### config.mk
export PLATFORM = ihp-sg13g2
export DESIGN_NAME = if_stage_flat
export DESIGN_NICKNAME = d
export VERILOG_FILES = /design/src/rtl/pcpu_pkg.sv /design/src/rtl/if_stage_if.sv /design/src/rtl/if_id_reg.sv /design/src/rtl/if_stage.sv /design/src/flat_wrapper.sv
export SDC_FILE = /design/constraint.sdc
export NUM_CORES = 1
export LEC_CHECK = 0
export BUFFER_PORTS_ARGS = -buffer_cell sg13g2_buf_4
export CELL_PAD_IN_SITES_DETAIL_PLACEMENT = 1
export CELL_PAD_IN_SITES_GLOBAL_PLACEMENT = 1
export CORE_ASPECT_RATIO = 1.5
export CORE_UTILIZATION = 42
export CTS_CLUSTER_DIAMETER = 150
export DETAILED_ROUTE_END_ITERATION = 12
export PLACE_DENSITY_LB_ADDON = 0.1
export SLEW_MARGIN = 25
export SYNTH_ARGS = -nofsm -noshare
export SYNTH_HDL_FRONTEND = slang
export SYNTH_HIERARCHICAL = 1
export SYNTH_SLANG_ARGS = --single-unit
### constraint.sdc
create_clock -name clk -period 1.63 [get_ports clk]
set_clock_uncertainty 0.05 [all_clocks]
set_input_delay 0.326 -clock clk [delete_from_list [all_inputs] [get_ports clk]]
set_output_delay 0.326 -clock clk [all_outputs]
set_load 0.1 [all_outputs]
### src/rtl/pcpu_pkg.sv
// Shared types and constants for the fetch side of the pipelined CPU.
package pcpu_pkg;

   localparam logic [31:0] RESET_PC_DEFAULT = 32'h0000_0000;
   localparam logic [31:0] NOP_INST         = 32'h0000_0000;

   typedef enum logic [1:0] {
      IDLE  = 2'd0,
      FETCH = 2'd1,
      HOLD  = 2'd2
   } if_state_t;

   typedef struct packed {
      logic [31:0] inst;
      logic [31:0] pc_p4;
      logic        valid;
   } ifid_t;

   function automatic logic [31:0] sat_inc(input logic [31:0] v);
      return (v == 32'hFFFF_FFFF) ? v : v + 32'd1;
   endfunction

endpackage

### src/rtl/if_stage_if.sv
// Instruction-memory request/response bundle between the fetch stage and imem.
interface if_stage_if;

   logic        imem_req;
   logic [31:0] imem_addr;
   logic        imem_ready;
   logic [31:0] imem_rdata;

   modport master (output imem_req, output imem_addr, input imem_ready, input imem_rdata);
   modport slave  (input imem_req, input imem_addr, output imem_ready, output imem_rdata);

endinterface

### src/rtl/if_id_reg.sv
// Pipeline record register with load, bubble and hold; used for IF/ID and the hold buffer.
module if_id_reg
   import pcpu_pkg::*;
#(
   parameter logic [31:0] NOP_INST = pcpu_pkg::NOP_INST
) (
   input  logic  clk,
   input  logic  rst_n,
   input  logic  load_i,
   input  logic  bubble_i,
   input  ifid_t d_i,
   output ifid_t q_o
);

   localparam ifid_t BUBBLE = '{inst: NOP_INST, pc_p4: 32'h0000_0000, valid: 1'b0};

   ifid_t q_q;

   // Load wins over bubble; otherwise the record holds.
   always_ff @(posedge clk) begin
      if (!rst_n) begin
         q_q <= BUBBLE;
      end else if (load_i) begin
         q_q <= d_i;
      end else if (bubble_i) begin
         q_q <= BUBBLE;
      end else begin
         q_q <= q_q;
      end
   end

   assign q_o = q_q;

endmodule

### src/rtl/if_stage.sv
// Instruction fetch stage: PC, IF/ID register and a one-word hold buffer for stalls.
// Optional perf counters are built when IF_PERF_CNT_EN is defined.
module if_stage
   import pcpu_pkg::*;
#(
   parameter logic [31:0] RESET_PC = RESET_PC_DEFAULT,
   parameter logic [31:0] NOP_INST = pcpu_pkg::NOP_INST
) (
   input  logic         clk,
   input  logic         rst_n,
   input  logic         stall,
   input  logic         BRANCH,
   input  logic [31:0]  target,
   if_stage_if.master   imem,
   output logic [31:0]  inst,
   output logic [31:0]  pc_p4,
   output logic         id_valid,
   output logic [31:0]  pc,
   output logic [31:0]  perf_fetch,
   output logic [31:0]  perf_wait,
   output logic [31:0]  perf_squash
);

   if_state_t   state_q, state_d;
   logic [31:0] pc_q, pc_d;
   logic [31:0] pc_p4_s;
   logic        ifid_load_s, ifid_bubble_s, hold_load_s, hold_bubble_s;
   ifid_t       ifid_d_s, fetched_s, ifid_q_s, hold_q_s;

   assign pc_p4_s   = pc_q + 32'd4;
   assign fetched_s = '{inst: imem.imem_rdata, pc_p4: pc_p4_s, valid: 1'b1};

   // Next-state, PC and pipeline-register control; stall always masks BRANCH.
   always_comb begin
      state_d       = state_q;
      pc_d          = pc_q;
      ifid_d_s      = fetched_s;
      ifid_load_s   = 1'b0;
      ifid_bubble_s = 1'b0;
      hold_load_s   = 1'b0;
      hold_bubble_s = 1'b0;
      case (state_q)
         IDLE: begin
            state_d       = FETCH;
            ifid_bubble_s = 1'b1;
         end
         FETCH: begin
            if (!stall && BRANCH) begin
               pc_d          = target;
               ifid_bubble_s = 1'b1;
            end else if (imem.imem_ready && !stall) begin
               pc_d        = pc_p4_s;
               ifid_load_s = 1'b1;
            end else if (imem.imem_ready) begin
               pc_d        = pc_p4_s;
               hold_load_s = 1'b1;
               state_d     = HOLD;
            end else if (!stall) begin
               ifid_bubble_s = 1'b1;
            end else begin
               ifid_bubble_s = 1'b0;
            end
         end
         HOLD: begin
            if (stall) begin
               state_d = HOLD;
            end else if (BRANCH) begin
               pc_d          = target;
               ifid_bubble_s = 1'b1;
               hold_bubble_s = 1'b1;
               state_d       = FETCH;
            end else begin
               ifid_d_s      = hold_q_s;
               ifid_load_s   = 1'b1;
               hold_bubble_s = 1'b1;
               state_d       = FETCH;
            end
         end
         default: begin
            state_d = IDLE;
         end
      endcase
   end

   // FSM state and fetch PC.
   always_ff @(posedge clk) begin
      if (!rst_n) begin
         state_q <= IDLE;
         pc_q    <= RESET_PC;
      end else begin
         state_q <= state_d;
         pc_q    <= pc_d;
      end
   end

   if_id_reg #(.NOP_INST(NOP_INST)) u_ifid (
      .clk      (clk),
      .rst_n    (rst_n),
      .load_i   (ifid_load_s),
      .bubble_i (ifid_bubble_s),
      .d_i      (ifid_d_s),
      .q_o      (ifid_q_s)
   );

   if_id_reg #(.NOP_INST(NOP_INST)) u_hold (
      .clk      (clk),
      .rst_n    (rst_n),
      .load_i   (hold_load_s),
      .bubble_i (hold_bubble_s),
      .d_i      (fetched_s),
      .q_o      (hold_q_s)
   );

   // Reset gates the request in the same cycle so an aborted fetch is dropped at once.
   assign imem.imem_req  = rst_n & (state_q == FETCH);
   assign imem.imem_addr = pc_q;
   assign inst           = ifid_q_s.inst;
   assign pc_p4          = ifid_q_s.pc_p4;
   assign id_valid       = ifid_q_s.valid;
   assign pc             = pc_q;

`ifdef IF_PERF_CNT_EN
   logic [31:0] perf_fetch_q, perf_wait_q, perf_squash_q;
   logic        wait_s, redirect_s;

   assign wait_s     = (state_q == FETCH) & ~imem.imem_ready;
   assign redirect_s = (state_q != IDLE) & ~stall & BRANCH;

   // Saturating event counters.
   always_ff @(posedge clk) begin
      if (!rst_n) begin
         perf_fetch_q  <= 32'd0;
         perf_wait_q   <= 32'd0;
         perf_squash_q <= 32'd0;
      end else begin
         perf_fetch_q  <= ifid_load_s ? sat_inc(perf_fetch_q)  : perf_fetch_q;
         perf_wait_q   <= wait_s      ? sat_inc(perf_wait_q)   : perf_wait_q;
         perf_squash_q <= redirect_s  ? sat_inc(perf_squash_q) : perf_squash_q;
      end
   end

   assign perf_fetch  = perf_fetch_q;
   assign perf_wait   = perf_wait_q;
   assign perf_squash = perf_squash_q;
`else
   assign perf_fetch  = 32'd0;
   assign perf_wait   = 32'd0;
   assign perf_squash = 32'd0;
`endif

endmodule

### src/flat_wrapper.sv
// flat-port wrapper written by rule: the top's interface ports become plain ports
module if_stage_flat import pcpu_pkg::*;
#(
   parameter logic [31:0] RESET_PC = RESET_PC_DEFAULT,
   parameter logic [31:0] NOP_INST = pcpu_pkg::NOP_INST
)
  (clk, rst_n, stall, BRANCH, target, inst, pc_p4, id_valid, pc, perf_fetch, perf_wait, perf_squash, imem_imem_req, imem_imem_addr, imem_imem_ready, imem_imem_rdata);
  if_stage_if imem_i ();
  input  logic clk;
  input  logic rst_n;
  input  logic stall;
  input  logic BRANCH;
  input  logic [31:0] target;
  output logic [31:0] inst;
  output logic [31:0] pc_p4;
  output logic id_valid;
  output logic [31:0] pc;
  output logic [31:0] perf_fetch;
  output logic [31:0] perf_wait;
  output logic [31:0] perf_squash;
  output wire logic [$bits(imem_i.imem_req)-1:0] imem_imem_req;
  output wire logic [$bits(imem_i.imem_addr)-1:0] imem_imem_addr;
  input wire logic [$bits(imem_i.imem_ready)-1:0] imem_imem_ready;
  input wire logic [$bits(imem_i.imem_rdata)-1:0] imem_imem_rdata;
  assign imem_imem_req = imem_i.imem_req;
  assign imem_imem_addr = imem_i.imem_addr;
  assign imem_i.imem_ready = imem_imem_ready;
  assign imem_i.imem_rdata = imem_imem_rdata;
  if_stage #(.RESET_PC(RESET_PC), .NOP_INST(NOP_INST)) u_core (.clk(clk), .rst_n(rst_n), .stall(stall), .BRANCH(BRANCH), .target(target), .imem(imem_i), .inst(inst), .pc_p4(pc_p4), .id_valid(id_valid), .pc(pc), .perf_fetch(perf_fetch), .perf_wait(perf_wait), .perf_squash(perf_squash));
endmodule
### ihp-sg13g2_excerpts/config.mk
# Some lines of ihp-sg13g2/config.mk
# A value set with ?= is a default, which the design's own settings replace.
export DONT_USE_CELLS += \
sg13g2_lgcp_1 \
sg13g2_sighold \
sg13g2_slgcp_1 \
sg13g2_dfrbp_2
export IO_PLACER_V ?= Metal2
export IO_PLACER_H ?= Metal3
export MIN_ROUTING_LAYER    ?= Metal2
export MAX_ROUTING_LAYER    ?= Metal5
### ihp-sg13g2_excerpts/tech.lef
# Some lines of ihp-sg13g2/lef/sg13g2_tech.lef
LAYER Metal1
  TYPE ROUTING ;
  DIRECTION HORIZONTAL ;
  PITCH 0.42 ;
  WIDTH 0.16 ;
END Metal1
LAYER Metal2
  TYPE ROUTING ;
  DIRECTION VERTICAL ;
  PITCH 0.48 ;
  WIDTH 0.20 ;
END Metal2
LAYER Metal3
  TYPE ROUTING ;
  DIRECTION HORIZONTAL ;
  PITCH 0.42 ;
  WIDTH 0.20 ;
END Metal3
LAYER Metal4
  TYPE ROUTING ;
  DIRECTION VERTICAL ;
  PITCH 0.48 ;
  WIDTH 0.20 ;
END Metal4
LAYER Metal5
  TYPE ROUTING ;
  DIRECTION HORIZONTAL ;
  PITCH 0.42 ;
  WIDTH 0.20 ;
END Metal5
# Some lines of ihp-sg13g2/lef/sg13g2_stdcell.lef
SITE CoreSite
  CLASS CORE ;
  SIZE 0.48 BY 3.78 ;
END CoreSite
### ihp-sg13g2_excerpts/setRC.tcl
# Some lines of ihp-sg13g2/setRC.tcl
# kohm/um and pF/um, for estimates until the routed wires are extracted.
set_layer_rc -layer Metal2 -resistance 2.53519E-03 -capacitance 1.69121E-04
set_layer_rc -layer Metal3 -resistance 1.54329E-03 -capacitance 1.82832E-04
set_layer_rc -layer Metal4 -resistance 6.31424E-04 -capacitance 1.66454E-04
set_layer_rc -layer Metal5 -resistance 6.84051E-04 -capacitance 8.57431E-05
set_wire_rc -signal -resistance 2.07259E-03 -capacitance 1.73072E-04
set_wire_rc -clock -resistance 2.48603E-03 -capacitance 1.44812E-04
### ihp-sg13g2_excerpts/cells.lib
/* Excerpt of the cell library that the flow read, with its values unchanged. Cells: for some kinds
   of gate, the type with the most instances after synthesis of the first run. It also covers part
   of the worst setup path after synthesis of the first run. Some of that path's arcs have their
   delay table, in full. The other tables are samples, cut to their first index points. Everything
   else is left out. */
/* ihp-sg13g2/lib/sg13g2_stdcell_typ_1p20V_25C.lib */
library (sg13g2_stdcell_typ_1p20V_25C) {
  delay_model : table_lookup;
  capacitive_load_unit (1,pf);
  leakage_power_unit : "1pW";
  time_unit : "1ns";
  voltage_unit : "1V";
  input_threshold_pct_fall : 50;
  input_threshold_pct_rise : 50;
  nom_temperature : 25;
  nom_voltage : 1.2;
  output_threshold_pct_fall : 50;
  output_threshold_pct_rise : 50;
  slew_lower_threshold_pct_fall : 20;
  slew_lower_threshold_pct_rise : 20;
  slew_upper_threshold_pct_fall : 80;
  slew_upper_threshold_pct_rise : 80;
  operating_conditions (sg13g2_stdcell_typ_1p20V_25C) {
    process : 1;
    temperature : 25;
    voltage : 1.2;
  }
  power_lut_template (POWER_7x7ds1) {
    variable_1 : input_transition_time;
    variable_2 : total_output_net_capacitance;
  }
  lu_table_template (TIMING_DELAY_7x7ds1) {
    variable_1 : input_net_transition;
    variable_2 : total_output_net_capacitance;
  }
  power_lut_template (passive_POWER_7x1ds1) {
    variable_1 : input_transition_time;
  }
  cell (sg13g2_buf_1) {
    area : 7.2576;
    cell_leakage_power : 110.317;
    pin (X) {
      direction : "output";
      function : "A";
    }
    pin (A) {
      direction : "input";
      capacitance : 0.00226339;
    }
  }
  cell (sg13g2_dfrbpq_1) {
    area : 48.9888;
    cell_leakage_power : 510.516;
    pin (Q) {
      direction : "output";
      function : "IQ";
    }
    pin (CLK) {
      direction : "input";
      capacitance : 0.00276968;
      internal_power () {
        rise_power (passive_POWER_7x1ds1) {
          index_1 ("0.0186, 0.0966, 0.174");
          values ( \
            "0.0110468, 0.0106605, 0.0106869" \
          );
        }
      }
    }
    pin (D) {
      direction : "input";
      capacitance : 0.00141962;
    }
    pin (RESET_B) {
      direction : "input";
      capacitance : 0.00508666;
    }
    ff (IQ,IQN) {
      clear : "RESET_B'";
      clocked_on : "CLK";
      next_state : "D";
    }
  }
  cell (sg13g2_mux2_1) {
    area : 18.144;
    cell_leakage_power : 246.339;
    pin (X) {
      direction : "output";
      function : "(!S*A0)+(S*A1)";
    }
    pin (A0) {
      direction : "input";
      capacitance : 0.00278055;
    }
    pin (A1) {
      direction : "input";
      capacitance : 0.00288461;
    }
    pin (S) {
      direction : "input";
      capacitance : 0.00505031;
    }
  }
  cell (sg13g2_nand3_1) {
    area : 9.072;
    cell_leakage_power : 87.1848;
    pin (Y) {
      direction : "output";
      function : "!(A*B*C)";
    }
    pin (A) {
      direction : "input";
      capacitance : 0.00287977;
    }
    pin (B) {
      direction : "input";
      capacitance : 0.00300949;
    }
    pin (C) {
      direction : "input";
      capacitance : 0.00297917;
    }
  }
  cell (sg13g2_nand4_1) {
    area : 10.8864;
    pin (Y) {
      direction : "output";
      function : "!(A*B*C*D)";
      timing () {
        related_pin : "B";
        timing_sense : negative_unate;
        timing_type : combinational;
        cell_fall (TIMING_DELAY_7x7ds1) {
          index_1 ("0.0186, 0.0966, 0.174, 0.3294, 0.6408, 1.263, 2.5074");
          index_2 ("0.001, 0.0234, 0.039, 0.0648, 0.108, 0.18, 0.3");
          values ( \
            "0.0712232, 0.249198, 0.371532, 0.573904, 0.912287, 1.4768, 2.41725", \
            "0.0971045, 0.281225, 0.404159, 0.607289, 0.945852, 1.51009, 2.45048", \
            "0.115536, 0.311595, 0.435433, 0.638403, 0.97753, 1.54208, 2.48256", \
            "0.142168, 0.366828, 0.495835, 0.701153, 1.0408, 1.60588, 2.54714", \
            "0.179651, 0.458491, 0.602686, 0.821321, 1.16821, 1.73442, 2.67545", \
            "0.235331, 0.597597, 0.774187, 1.02576, 1.4034, 1.98936, 2.93715", \
            "0.322433, 0.80121, 1.02814, 1.34115, 1.78887, 2.44142, 3.4374" \
          );
        }
      }
    }
    pin (A) {
      direction : "input";
      capacitance : 0.00287103;
    }
    pin (B) {
      direction : "input";
      capacitance : 0.00301034;
    }
    pin (C) {
      direction : "input";
      capacitance : 0.00302907;
    }
    pin (D) {
      direction : "input";
      capacitance : 0.00299934;
    }
  }
  cell (sg13g2_o21ai_1) {
    area : 9.072;
    cell_leakage_power : 126.64;
    pin (Y) {
      direction : "output";
      function : "!((A1+A2)*B1)";
      internal_power () {
        related_pin : "B1";
        rise_power (POWER_7x7ds1) {
          index_1 ("0.0186, 0.0966");
          index_2 ("0.001, 0.0234, 0.039");
          values ( \
            "0.00172614, 0.00224959, 0.00224182", \
            "0.00156982, 0.00200902, 0.00204874" \
          );
        }
      }
    }
    pin (A1) {
      direction : "input";
      capacitance : 0.00337155;
    }
    pin (A2) {
      direction : "input";
      capacitance : 0.0033406;
    }
    pin (B1) {
      direction : "input";
      capacitance : 0.00320963;
    }
  }
  cell (sg13g2_or4_1) {
    area : 14.5152;
    pin (X) {
      direction : "output";
      function : "(A+B+C+D)";
      timing () {
        related_pin : "B";
        timing_sense : positive_unate;
        timing_type : combinational;
        cell_fall (TIMING_DELAY_7x7ds1) {
          index_1 ("0.0186, 0.0966, 0.174, 0.3294, 0.6408, 1.263, 2.5074");
          index_2 ("0.001, 0.0234, 0.039, 0.0648, 0.108, 0.18, 0.3");
          values ( \
            "0.181325, 0.268258, 0.309495, 0.371542, 0.469797, 0.630878, 0.897487", \
            "0.207851, 0.294941, 0.336359, 0.39829, 0.496781, 0.65741, 0.924235", \
            "0.227657, 0.315357, 0.35701, 0.419156, 0.517663, 0.678368, 0.945088", \
            "0.258387, 0.349032, 0.391333, 0.45422, 0.553224, 0.714335, 0.981001", \
            "0.302247, 0.398725, 0.442148, 0.507058, 0.606433, 0.768389, 1.03559", \
            "0.357029, 0.466293, 0.512459, 0.57855, 0.680087, 0.842298, 1.10993", \
            "0.432133, 0.563084, 0.615348, 0.686853, 0.790873, 0.955316, 1.22272" \
          );
        }
      }
    }
    pin (A) {
      direction : "input";
      capacitance : 0.00258785;
    }
    pin (B) {
      direction : "input";
      capacitance : 0.00249715;
    }
    pin (C) {
      direction : "input";
      capacitance : 0.00246439;
    }
    pin (D) {
      direction : "input";
      capacitance : 0.00238229;
    }
  }
  cell (sg13g2_xnor2_1) {
    area : 14.5152;
    pin (Y) {
      direction : "output";
      function : "!(A^B)";
      timing () {
        related_pin : "B";
        timing_sense : non_unate;
        timing_type : combinational;
        cell_rise (TIMING_DELAY_7x7ds1) {
          index_1 ("0.0186, 0.0966, 0.174, 0.3294, 0.6408, 1.263, 2.5074");
          index_2 ("0.001, 0.0234, 0.039, 0.0648, 0.108, 0.18, 0.3");
          values ( \
            "0.04714, 0.18021, 0.270233, 0.418857, 0.667403, 1.08137, 1.77114", \
            "0.0754391, 0.216223, 0.306536, 0.455278, 0.70431, 1.11826, 1.80917", \
            "0.0931871, 0.250497, 0.341779, 0.490536, 0.739384, 1.15429, 1.84316", \
            "0.117208, 0.310498, 0.410206, 0.56315, 0.812356, 1.22616, 1.91621", \
            "0.149833, 0.402467, 0.524303, 0.697577, 0.959387, 1.37655, 2.06584", \
            "0.191337, 0.52849, 0.685582, 0.903255, 1.20989, 1.66133, 2.36013", \
            "0.243792, 0.692733, 0.905899, 1.19166, 1.58563, 2.13011, 2.91259" \
          );
        }
      }
    }
    pin (A) {
      direction : "input";
      capacitance : 0.00562179;
    }
    pin (B) {
      direction : "input";
      capacitance : 0.00508831;
    }
  }
}
; ---- Use of the excerpt's cells after synthesis of the first run
[synth_cell_usage]
columns = cell_type, count, total_area_um2
row1 = dfrbpq_1, 164, 8034.2
row2 = o21ai_1, 161, 1460.6
row3 = buf_1, 160, 1161.2
row4 = nand3_1, 159, 1442.4
row5 = mux2_1, 72, 1306.4
row6 = nand4_1, 28, 304.8
row7 = xnor2_1, 21, 304.8
row8 = or4_1, 5, 72.6
row9 = types not in the excerpt (27), 396, 3918.6
row10 = total, 1166, 18005.6

; ---- Slew, load and delay along the worst setup path after synthesis of the first run
; No wires, ideal clock.
[synth_path_start]
path_kind = register to register
launch_clk_at_ns = 0.0000
[synth_arcs]
columns = cell_type, arc, edges, in_slew_ns, fanout, load_cap_pF, arc_delay_ns, t_out_ns
row1 = dfrbpq_1, CLK to Q, rise to rise, 0.0000, 3, 0.1110, 0.4555, 0.4555
row2 = buf_8, A to X, rise to rise, 0.4543, 7, 0.0226, 0.1833, 0.6388
row3 = nand4_1, B to Y, rise to fall, 0.0439, 1, 0.0036, 0.1001, 0.7389
row4 = buf_4, A to X, fall to fall, 0.1249, 8, 0.0263, 0.1269, 0.8658
row5 = or4_1, B to X, fall to fall, 0.0383, 1, 0.0036, 0.1979, 1.0637
row6 = buf_4, A to X, fall to fall, 0.0462, 9, 0.0315, 0.0970, 1.1606
row7 = or4_1, B to X, fall to fall, 0.0394, 2, 0.0080, 0.2154, 1.3761
row8 = xnor2_1, B to Y, fall to rise, 0.0582, 2, 0.0060, 0.0924, 1.4684
row9 = mux2_1, A1 to X, rise to rise, 0.0852, 1, 0.0031, 0.1091, 1.5776
row10 = nand3_1, B to Y, rise to fall, 0.0349, 1, 0.0031, 0.0717, 1.6493
row11 = o21ai_1, B1 to Y, fall to rise, 0.0595, 1, 0.0014, 0.0403, 1.6896
[synth_path_end]
arrival_time_ns = 1.6896
required_time_ns = 1.4512
path_slack_ns = -0.2384

==> metrics, run 1 <==
PwrDens 479 mW/mm^2; Setup crit end kind flop; number of global-route vias before repair 9764; Data arrival, critical path 1.82 ns; count of final hold-check violations 0; TritonRoute pass-1 iters 4; total die area 0.0589 mm^2; CTS root buf buf_8; Via density 5.37; Worst Path Buf+Inv 2; Num CTS Buffers 49; worst min path class in2reg; CP required 1.83 ns; reg2reg start u_core/imem.imem_addr[5]; slew of the pin with the lowest slew margin 0.327 ns; maxcap violations 0; failing checks max-fanout violations; capturing point of the worst reg2reg path u_core/u_ifid/q_o[20]; max incr delay on CP 0.22 ns; area of the core 0.0420 mm^2; max-fanout violation count 1; Tmin final 1.62 ns; unrepaired setup endpoints after global routing true; Post-Route WL 44.0 mm; XOR/XNOR share of the synthesized area 2.34%; leading area contributor after synthesis dfrbpq_1; hold depth 3; Synth top area share 44.6%; Post-Syn Instances 1166; largest net degree at the start of global routing 17; P&R area growth vs syn 34.1%; mapped cell area 0.0180 mm^2; R2R depth 9; Hold Path End u_core/u_hold/q_o[63]; Critical Path Most Common Cell or4_1; crit start category flop; register area share after synthesis 44.6%; first-pass GRT wire length 66.7 mm; std cell rows 66; CP Class reg2reg; Hold Buf Count CTS 0; post-synth cell types 35; ratio of cells with drive above 1 in the final layout 19.8%; DP Area 0.0223 mm^2; CP max stage cell or4_1; worst skew pair latency 0.38 ns; die height 289 um; Clock transition at path regs 0.03 ns; grt ovf 0; # IOs 295; Total GRT Usage 9.78%; relative slew slack 87.0%; Final Setup Violations 0; status complete, but fails checks; initial antenna violation count 0; Final GP Congestion 0.548; Util after Layout 57.4%; Sink Count 164; Synth Flop Type dfrbpq_1; FILL cells 2868; FF+latch count, synth 164; Initial Util 42.8%; Well Taps 0; DRT antenna net count 0; crit-path leading delay family simple AND/OR/NAND/NOR gates; Ant. Diodes 0; largest family of logic cells by synthesized area simple AND/OR/NAND/NOR gates; Final HPWL DP 35.4 mm; via count 8917; CTS tree done; final period utilization 99.3%; mux cell area share after synthesis 7.26%; CTS max path bufs 3; Hold Path Origin imem_imem_rdata[30]; Leak 1120 nW; design area 0.0241 mm^2; Simple-Gate Fraction of Synth Area 23.2%; f_max 618 MHz; nets 1724; compound-cell area share of the yosys netlist 10.4%; DRC violations left 0; Max IR drop VDD 13800 uV; PortBufs 198; Critical Path Fanout Max 3; mean routed wirelength per cell 26.5 um; CP cell instances nand4_1 > buf_2 > or4_1 > buf_1 > or4_1 > xnor2_1 > mux2_1 > nand3_1 > o21ai_1; 1st-iter DRT viols 388; H-tree levels 5; yosys warns 6; Slew Limit Fails 0; syn_area_per_cell 15.4 um^2; synth top area cells dfrbpq_1, o21ai_1, nand3_1; die width 204 um; FF-to-FF setup slack 0.01 ns
[worst max-delay path by stage]
stage               slack, ns               endpoint  depth (start not counted)                     start
finish                   0.01  u_core/u_ifid/q_o[20]                          9  u_core/imem.imem_addr[5]
global route             -0.1  u_core/u_ifid/q_o[29]                         10  u_core/imem.imem_addr[4]
CTS                     -0.02  u_core/u_ifid/q_o[29]                         10  u_core/imem.imem_addr[5]
detailed placement     -0.002  u_core/u_ifid/q_o[29]                         10  u_core/imem.imem_addr[4]
global placement         0.04  u_core/u_ifid/q_o[29]                         10  u_core/imem.imem_addr[5]
floorplan               0.002  u_core/u_ifid/q_o[19]                         10  u_core/imem.imem_addr[3]
[worst reg2reg max path, delay by kind of cell, from the launching register on]
kind | cells | stage delay, ns
muxes | 1 | 0.14
buffers and inverters | 2 | 0.24
xor gates and xnor gates | 1 | 0.15
AOI/OAI and AO/OA | 1 | 0.05
DFF | 1 | 0.18
and+or+nand+nor | 4 | 0.69
[sequential cells by signal (all words and copies together), names as in the netlist]
| signal | cells |
|---|---|
| u_core/imem.imem_addr | 32 |
| u_core/u_ifid/q_o | 65 |
| u_core/u_hold/q_o | 65 |
| u_core/state_q | 2 |
[logic make-up after synthesis]
family / count (synthesis)
compound gates: 201
xor+xnor: 29
buf+inv: 249
flops: 164
mux: 72
other cells: 4
simple gates: 447
[power by group]
part | internal (mW) | switching [mW]
Sequential | 5.58 | 0.0530
Combinational | 0.418 | 1.20
Clock | 2.93 | 1.36
[synthesized netlist by cell type (4+ instances only)]
master and number:
nor4_1 8, buf_4 20, dfrbpq_1 164, buf_1 160
o21ai_1 161, nand3_1 159, mux2_1 72, nand2b_1 138
inv_1 10, and4_1 4, nor2_1 22, xor2_1 8
xnor2_1 21, a22oi_1 13, and3_1 5, or4_1 5
buf_2 50, and2_1 21, a21oi_1 21, nand2_1 26
buf_8 9, nand4_1 28, or2_1 4, nor3_1 12
[metrics by stage]
stage / total power [mW] / setup TNS (ns) / worst slack [ns] / std cells / hold WS (ns)
after floorplan: 6.95 / 0 / 0.00178 / 1423 / 0.226
after CTS: 11.6 / -0.0212 / -0.0174 / 1633 / 0.0406
after global placement: 7.26 / 0 / 0.0389 / 1576 / 0.236
after global routing: 11.9 / -1.25 / -0.0973 / 1659 / 0.0373
final: 11.6 / 0 / 0.0118 / 1659 / 0.0706
after detailed placement: 7.27 / -0.00210 / -0.00210 / 1576 / 0.240
[area by class of cell]
type / count / area (um^2) / share of cell area (%)
clock buffer: 51 / 1520 / 6.29
clock inverter: 4 / 21.8 / 0.0902
inverter: 10 / 54.4 / 0.225
multi-input combinational: 749 / 7810 / 32.3
sequential: 164 / 8080 / 33.5
tie: 261 / 1890 / 7.85
timing repair buffer: 420 / 4760 / 19.7
[repair_timing]
| action | 4_1_cts | 5_1_grt |
|---|---|---|
| setup buffers | 2 | 26 |
| endpoints found under the setup margin | 3 | 32 |
| pin swaps | 2 | 13 |
| resized for setup | 0 | 14 |
[routing by layer]
layer	global-route usage [%]	vias up	routed length, um	part of all wire [%]
Metal1	-	4752	-	-
Metal2	23.8	4043	23100	52
Metal3	15.8	120	20100	46
Metal4	0.238	2	859	2.0
Metal5	0	-	6	0.014
[placed cells by master (no fill, tap or decap), types with 2 or more instances in the layout]
cell / netlist / final
nor2_1: 22 / 19
buf_16: 0 / 16
nor2_2: 1 / 4
and3_1: 5 / 5
o21ai_1: 161 / 161
a221oi_1: 3 / 3
nand4_1: 28 / 28
nand3b_1: 3 / 3
buf_8: 9 / 44
nand3_1: 159 / 159
a21o_1: 3 / 3
nor4_1: 8 / 7
and2_1: 21 / 20
dfrbpq_1: 164 / 139
inv_1: 10 / 14
a22oi_1: 13 / 13
or4_1: 5 / 5
xor2_1: 8 / 8
a21oi_1: 21 / 21
nand2_1: 26 / 26
buf_1: 160 / 182
or3_1: 2 / 2
buf_4: 20 / 206
tiehi: 3 / 165
nor4_2: 2 / 3
buf_2: 50 / 23
and4_1: 4 / 4
tielo: 1 / 96
or2_1: 4 / 4
mux2_1: 72 / 72
nand2b_1: 138 / 137
nor2b_1: 3 / 3
xnor2_1: 21 / 21
nor3_2: 3 / 4
nor3_1: 12 / 11
dfrbpq_2: 0 / 25
Note: power is estimated with default switching activity, not from simulation.
==> inputs of run 2 (changes only) <==
--- a/config.mk
+++ b/config.mk
@@ -13,6 +13,7 @@
 export CTS_CLUSTER_DIAMETER = 150
 export DETAILED_ROUTE_END_ITERATION = 12
 export PLACE_DENSITY_LB_ADDON = 0.1
+export SETUP_SLACK_MARGIN = 0.15
 export SLEW_MARGIN = 25
 export SYNTH_ARGS = -nofsm -noshare
 export SYNTH_HDL_FRONTEND = slang
==> run 2 against run 1 <==
The flow finishes with violations (max-fanout violations, negative setup slack); cell count rose by 3.4%; non-clock buffer count grew 58; wire length is 6.0% higher; sequential power hardly changed; largest power group unchanged; power rose by 0.24%; worst hold slack improved by 0.0079 ns; combinational power increased by 3%; setup slack worse by 0.084 ns.
==> metrics, run 2 (synthesized netlist as in run 1, its figures left out) <==
Via density 5.43; Critical Path Fanout Max 7; # IOs 295; Metal3 wire length 20.7 mm; PortBufs 198; max-fanout violation count 1; Max IR drop VDD 8500 uV; Sum Neg Setup Slack -0.399 ns; Setup crit end kind flop; CP Class reg2reg; std cell rows 66; Tmin final 1.70 ns; commonest non-fill, non-tap cells in the layout buf_4, buf_1, tiehi, o21ai_1, nand3_1; Ant. Diodes 0; CTS max path bufs 3; 1st-iter DRT viols 424; Well Taps 0; Leak 1070 nW; Num CTS Buffers 49; largest net degree at the start of global routing 17; Total GRT Usage 10.4%; die height 289 um; TritonRoute pass-1 iters 4; grt ovf 0; commonest non-fill, non-tap cell in the layout buf_4; status complete, but fails checks; f_max 588 MHz; first-pass GRT wire length 70.8 mm; DRC violations left 0; mean routed wirelength per cell 27.2 um; final period utilization 104%; Data arrival, critical path 1.90 ns; Layout Cells excl Fill 1716; P&R area growth vs syn 38.4%; Clock transition at path regs 0.03 ns; Post-Route WL 46.6 mm; placed insts 1587; PwrDens 465 mW/mm^2; die width 204 um; unrepaired setup endpoints after global routing true; total die area 0.0589 mm^2; Final GP Congestion 0.560; nets 1782; area of the core 0.0420 mm^2; CTS tree done; CP required 1.83 ns; CTS root buf buf_8; Final HPWL DP 36.1 mm; maxcap violations 0; initial antenna violation count 0; ratio of cells with drive above 1 in the final layout 22.1%; via count 9322; design area 0.0249 mm^2; DP Area 0.0224 mm^2; wire length on Metal2 24.8 mm; Initial Util 42.8%; Min Hold Slack 0.0785 ns; DRT antenna net count 0; Final Setup Violations 13; slew of the pin with the lowest slew margin 0.442 ns; Sink Count 164; crit start category flop; failing checks max-fanout violations, negative setup slack; count of final hold-check violations 0; H-tree levels 5; Setup WS post-layout -0.0717 ns; number of global-route vias before repair 10028; relative slew slack 82.4%; Util after Layout 59.3%; Slew Limit Fails 0; worst skew pair latency 0.38 ns; worst min path class in2reg; Metal4 routed WL 1.18 mm
## run 2: changes by cell type in the layout (fill, tap and decap cells not counted), sizes merged
| cell | change |
|---|---|
| buf | +57 |
## run 2: metal layers
metal / part of all wire [%] / GRT usage, % / vias to the layer above
Metal2: 53 / 25.6 / 4302
Metal5: 0 / 0 / -
Metal4: 2.5 / 0.484 / 0
Metal1: - / - / 4864
Metal3: 44 / 16.4 / 156
## run 2: area by class of cell
class | instances | area (um^2)
Inverter | 10 | 54.4
Clock buffer | 50 | 1510
Fill cell | 2868 | 17100
Clock inverter | 4 | 21.8
Sequential cell | 164 | 8080
Timing Repair Buffer | 478 | 5460
Multi-Input combinational cell | 749 | 7890
Tie cell | 261 | 1890
## run 2: path summary, 6_finish.rpt
path / depth (start not counted) / end / slack (ns) / from
min: 3 / u_core/u_hold/q_o[61] / 0.08 / imem_imem_rdata[28]
max reg2reg: 10 / u_core/u_ifid/q_o[29] / -0.07 / u_core/imem.imem_addr[5]
min reg2reg: 2 / u_core/u_hold/q_o[26] / 0.25 / u_core/u_hold/q_o[26]
max: 10 / u_core/u_ifid/q_o[29] / -0.07 / u_core/imem.imem_addr[5]
## run 2: report_power, final
part | internal [mW] | switching, mW | total, mW
clock network | 2.92 | 1.35 | 4.28
registers | 5.58 | 0.0548 | 5.64
logic | 0.443 | 1.22 | 1.67
## run 2: per-stage QoR
step | power [mW] | setup slack (ns)
2_1_floorplan | 6.95 | 0.00414
3_3_place_gp | 7.28 | -0.0239
3_5_place_dp | 7.29 | -0.0462
4_1_cts | 11.6 | -0.0171
5_1_grt | 11.9 | -0.153
6_report | 11.6 | -0.0717
## run 2: critical path, cell delays in order (launching register included)
cell      delay (ns)
dfrbpq_2        0.18
nand4_1         0.19
buf_2           0.14
nor4_2          0.14
buf_8           0.14
buf_16          0.08
nand4_1         0.20
xnor2_1         0.18
mux2_1          0.14
nand3_1         0.08
o21ai_1         0.05
## run 2: what timing repair did
action | 4_1_cts | 5_1_grt
setup buffers | 46 | 29
pin swaps | 42 | 36
hold buffers | 0 | 0
endpoints found under the setup margin | 53 | 99
resized for setup | 28 | 40
==> inputs of run 3 (changes only) <==
--- a/config.mk
+++ b/config.mk
@@ -12,8 +12,8 @@
 export CORE_UTILIZATION = 42
 export CTS_CLUSTER_DIAMETER = 150
 export DETAILED_ROUTE_END_ITERATION = 12
+export MAX_ROUTING_LAYER = Metal4
 export PLACE_DENSITY_LB_ADDON = 0.1
-export SETUP_SLACK_MARGIN = 0.15
 export SLEW_MARGIN = 25
 export SYNTH_ARGS = -nofsm -noshare
 export SYNTH_HDL_FRONTEND = slang
==> run 3 against run 2 <==
Combinational power shrank 3%; sequential power is essentially flat; worst hold slack lost 0.0062 ns; critical path depth shrank 1; clock power is essentially flat; setup slack gained 0.080 ns; cell count shrank 3.2%; first-iteration DRC count shrank 5.2%; wire length shrank 5.6%; the run ends with max-fanout violations unresolved.
==> metrics, run 3 (synthesized netlist as in run 1, its figures left out) <==
PortBufs 198; Sum Neg Setup Slack 0 ns; commonest non-fill, non-tap cell in the layout buf_4; Final GP Congestion 0.685; # IOs 295; area of the core 0.0420 mm^2; 1st-iter DRT viols 402; Ant. Diodes 0; design area 0.0242 mm^2; failing checks max-fanout violations; CTS root buf buf_8; number of global-route vias before repair 9814; PwrDens 478 mW/mm^2; Initial Util 42.8%; total die area 0.0589 mm^2; Data arrival, critical path 1.82 ns; count of final hold-check violations 0; Max IR drop VDD 13700 uV; Util after Layout 57.5%; Post-Route WL 44.0 mm; CTS max path bufs 3; commonest non-fill, non-tap cells in the layout buf_4, buf_1, tiehi, o21ai_1, nand3_1; TritonRoute pass-1 iters 6; mean routed wirelength per cell 26.5 um; CP Class reg2reg; P&R area growth vs syn 34.3%; maxcap violations 0; max-fanout violation count 1; crit-path leading delay family simple AND/OR/NAND/NOR gates; Final HPWL DP 35.4 mm; Sink Count 164; first-pass GRT wire length 66.8 mm; DP Area 0.0223 mm^2; Critical Path Most Common Cell or4_1; die height 289 um; crit start category flop; max incr delay on CP 0.22 ns; CP cell instances nand4_1 > buf_2 > or4_1 > buf_1 > or4_1 > xnor2_1 > mux2_1 > nand3_1 > o21ai_1; Final Setup Violations 0; Worst Path Buf+Inv 2; largest net degree at the start of global routing 17; Critical Path Fanout Max 3; DRC violations left 0; slew of the pin with the lowest slew margin 0.327 ns; CP max stage cell or4_1; Num CTS Buffers 49; final period utilization 99.5%; nets 1726; Setup crit end kind flop; CP required 1.83 ns; initial antenna violation count 0; ratio of cells with drive above 1 in the final layout 19.7%; worst skew pair latency 0.38 ns; Via density 5.41; relative slew slack 87.0%; Well Taps 0; CTS tree done; die width 204 um; worst min path class in2reg; Total GRT Usage 13.5%; DRT antenna net count 0; grt ovf 0; unrepaired setup endpoints after global routing true; Tmin final 1.62 ns; Clock transition at path regs 0.03 ns; f_max 617 MHz; status complete, but fails checks; H-tree levels 5; via count 8992; Hold Buf Count CTS 0; Slew Limit Fails 0; FF-to-FF setup slack 0.008 ns; std cell rows 66; Leak 1120 nW
-- run 3: cell count changes in the layout (fill, tap and decap cells not counted), sizes merged --
cell,previous run,this run
buf,528,473
-- run 3: power breakdown --
part / switching (mW) / internal, mW / total [mW]
clock: 1.36 / 2.93 / 4.30
sequential: 0.0535 / 5.58 / 5.63
combinational: 1.20 / 0.418 / 1.62
-- run 3: worst reg2reg max path: cells and delay by family (launching register included) --
kind / cells / stage delay, ns
AO/OA/AOI/OAI: 1 / 0.05
XOR/XNOR: 1 / 0.15
buffers and inverters: 2 / 0.24
flip-flops: 1 / 0.18
multiplexers: 1 / 0.14
AND/OR/NAND/NOR: 4 / 0.69
-- run 3: through the flow --
stage / cells / power [mW] / worst slack (ns) / hold slack [ns]
floorplan: 1423 / 6.95 / 0.00178 / 0.226
global placement: 1576 / 7.26 / 0.0389 / 0.236
global route: 1661 / 11.9 / -0.0962 / 0.0368
CTS: 1633 / 11.6 / -0.0174 / 0.0406
detailed placement: 1576 / 7.27 / -0.00210 / 0.240
finish: 1661 / 11.6 / 0.00825 / 0.0723
-- run 3: final timing paths --
kind / start / endpoint / cells past startpoint
max reg2reg: u_core/imem.imem_addr[5] / u_core/u_ifid/q_o[20] / 9
min reg2reg: u_core/u_hold/q_o[8] / u_core/u_hold/q_o[8] / 2
min: imem_imem_rdata[30] / u_core/u_hold/q_o[63] / 3
max: u_core/imem.imem_addr[5] / u_core/u_ifid/q_o[20] / 9
-- run 3: cell type report --
cell class	count	area, um^2
fill	2865	17900
sequential	164	8080
multi-input combinational	749	7810
timing repair buffer	422	4800
tie	261	1890
clock buffer	51	1520
inverter	10	54.4
clock inverter	4	21.8
-- run 3: metal layers --
| metal | vias to the layer above | global-route usage [%] | wire [um] |
|---|---|---|---|
| Metal1 | 4750 | - | - |
| Metal2 | 4120 | 23.8 | 23200 |
| Metal3 | 122 | 15.9 | 20100 |
| Metal4 | 0 | 0.238 | 776 |
| Metal5 | - | - | 0 |
-- run 3: timing repair --
action                                  CTS  global route
endpoints found under the setup margin    3            32
resized for setup                         0            15
pin swaps                                 2            14
hold endpoints to repair                  0             0
setup buffers                             2            28
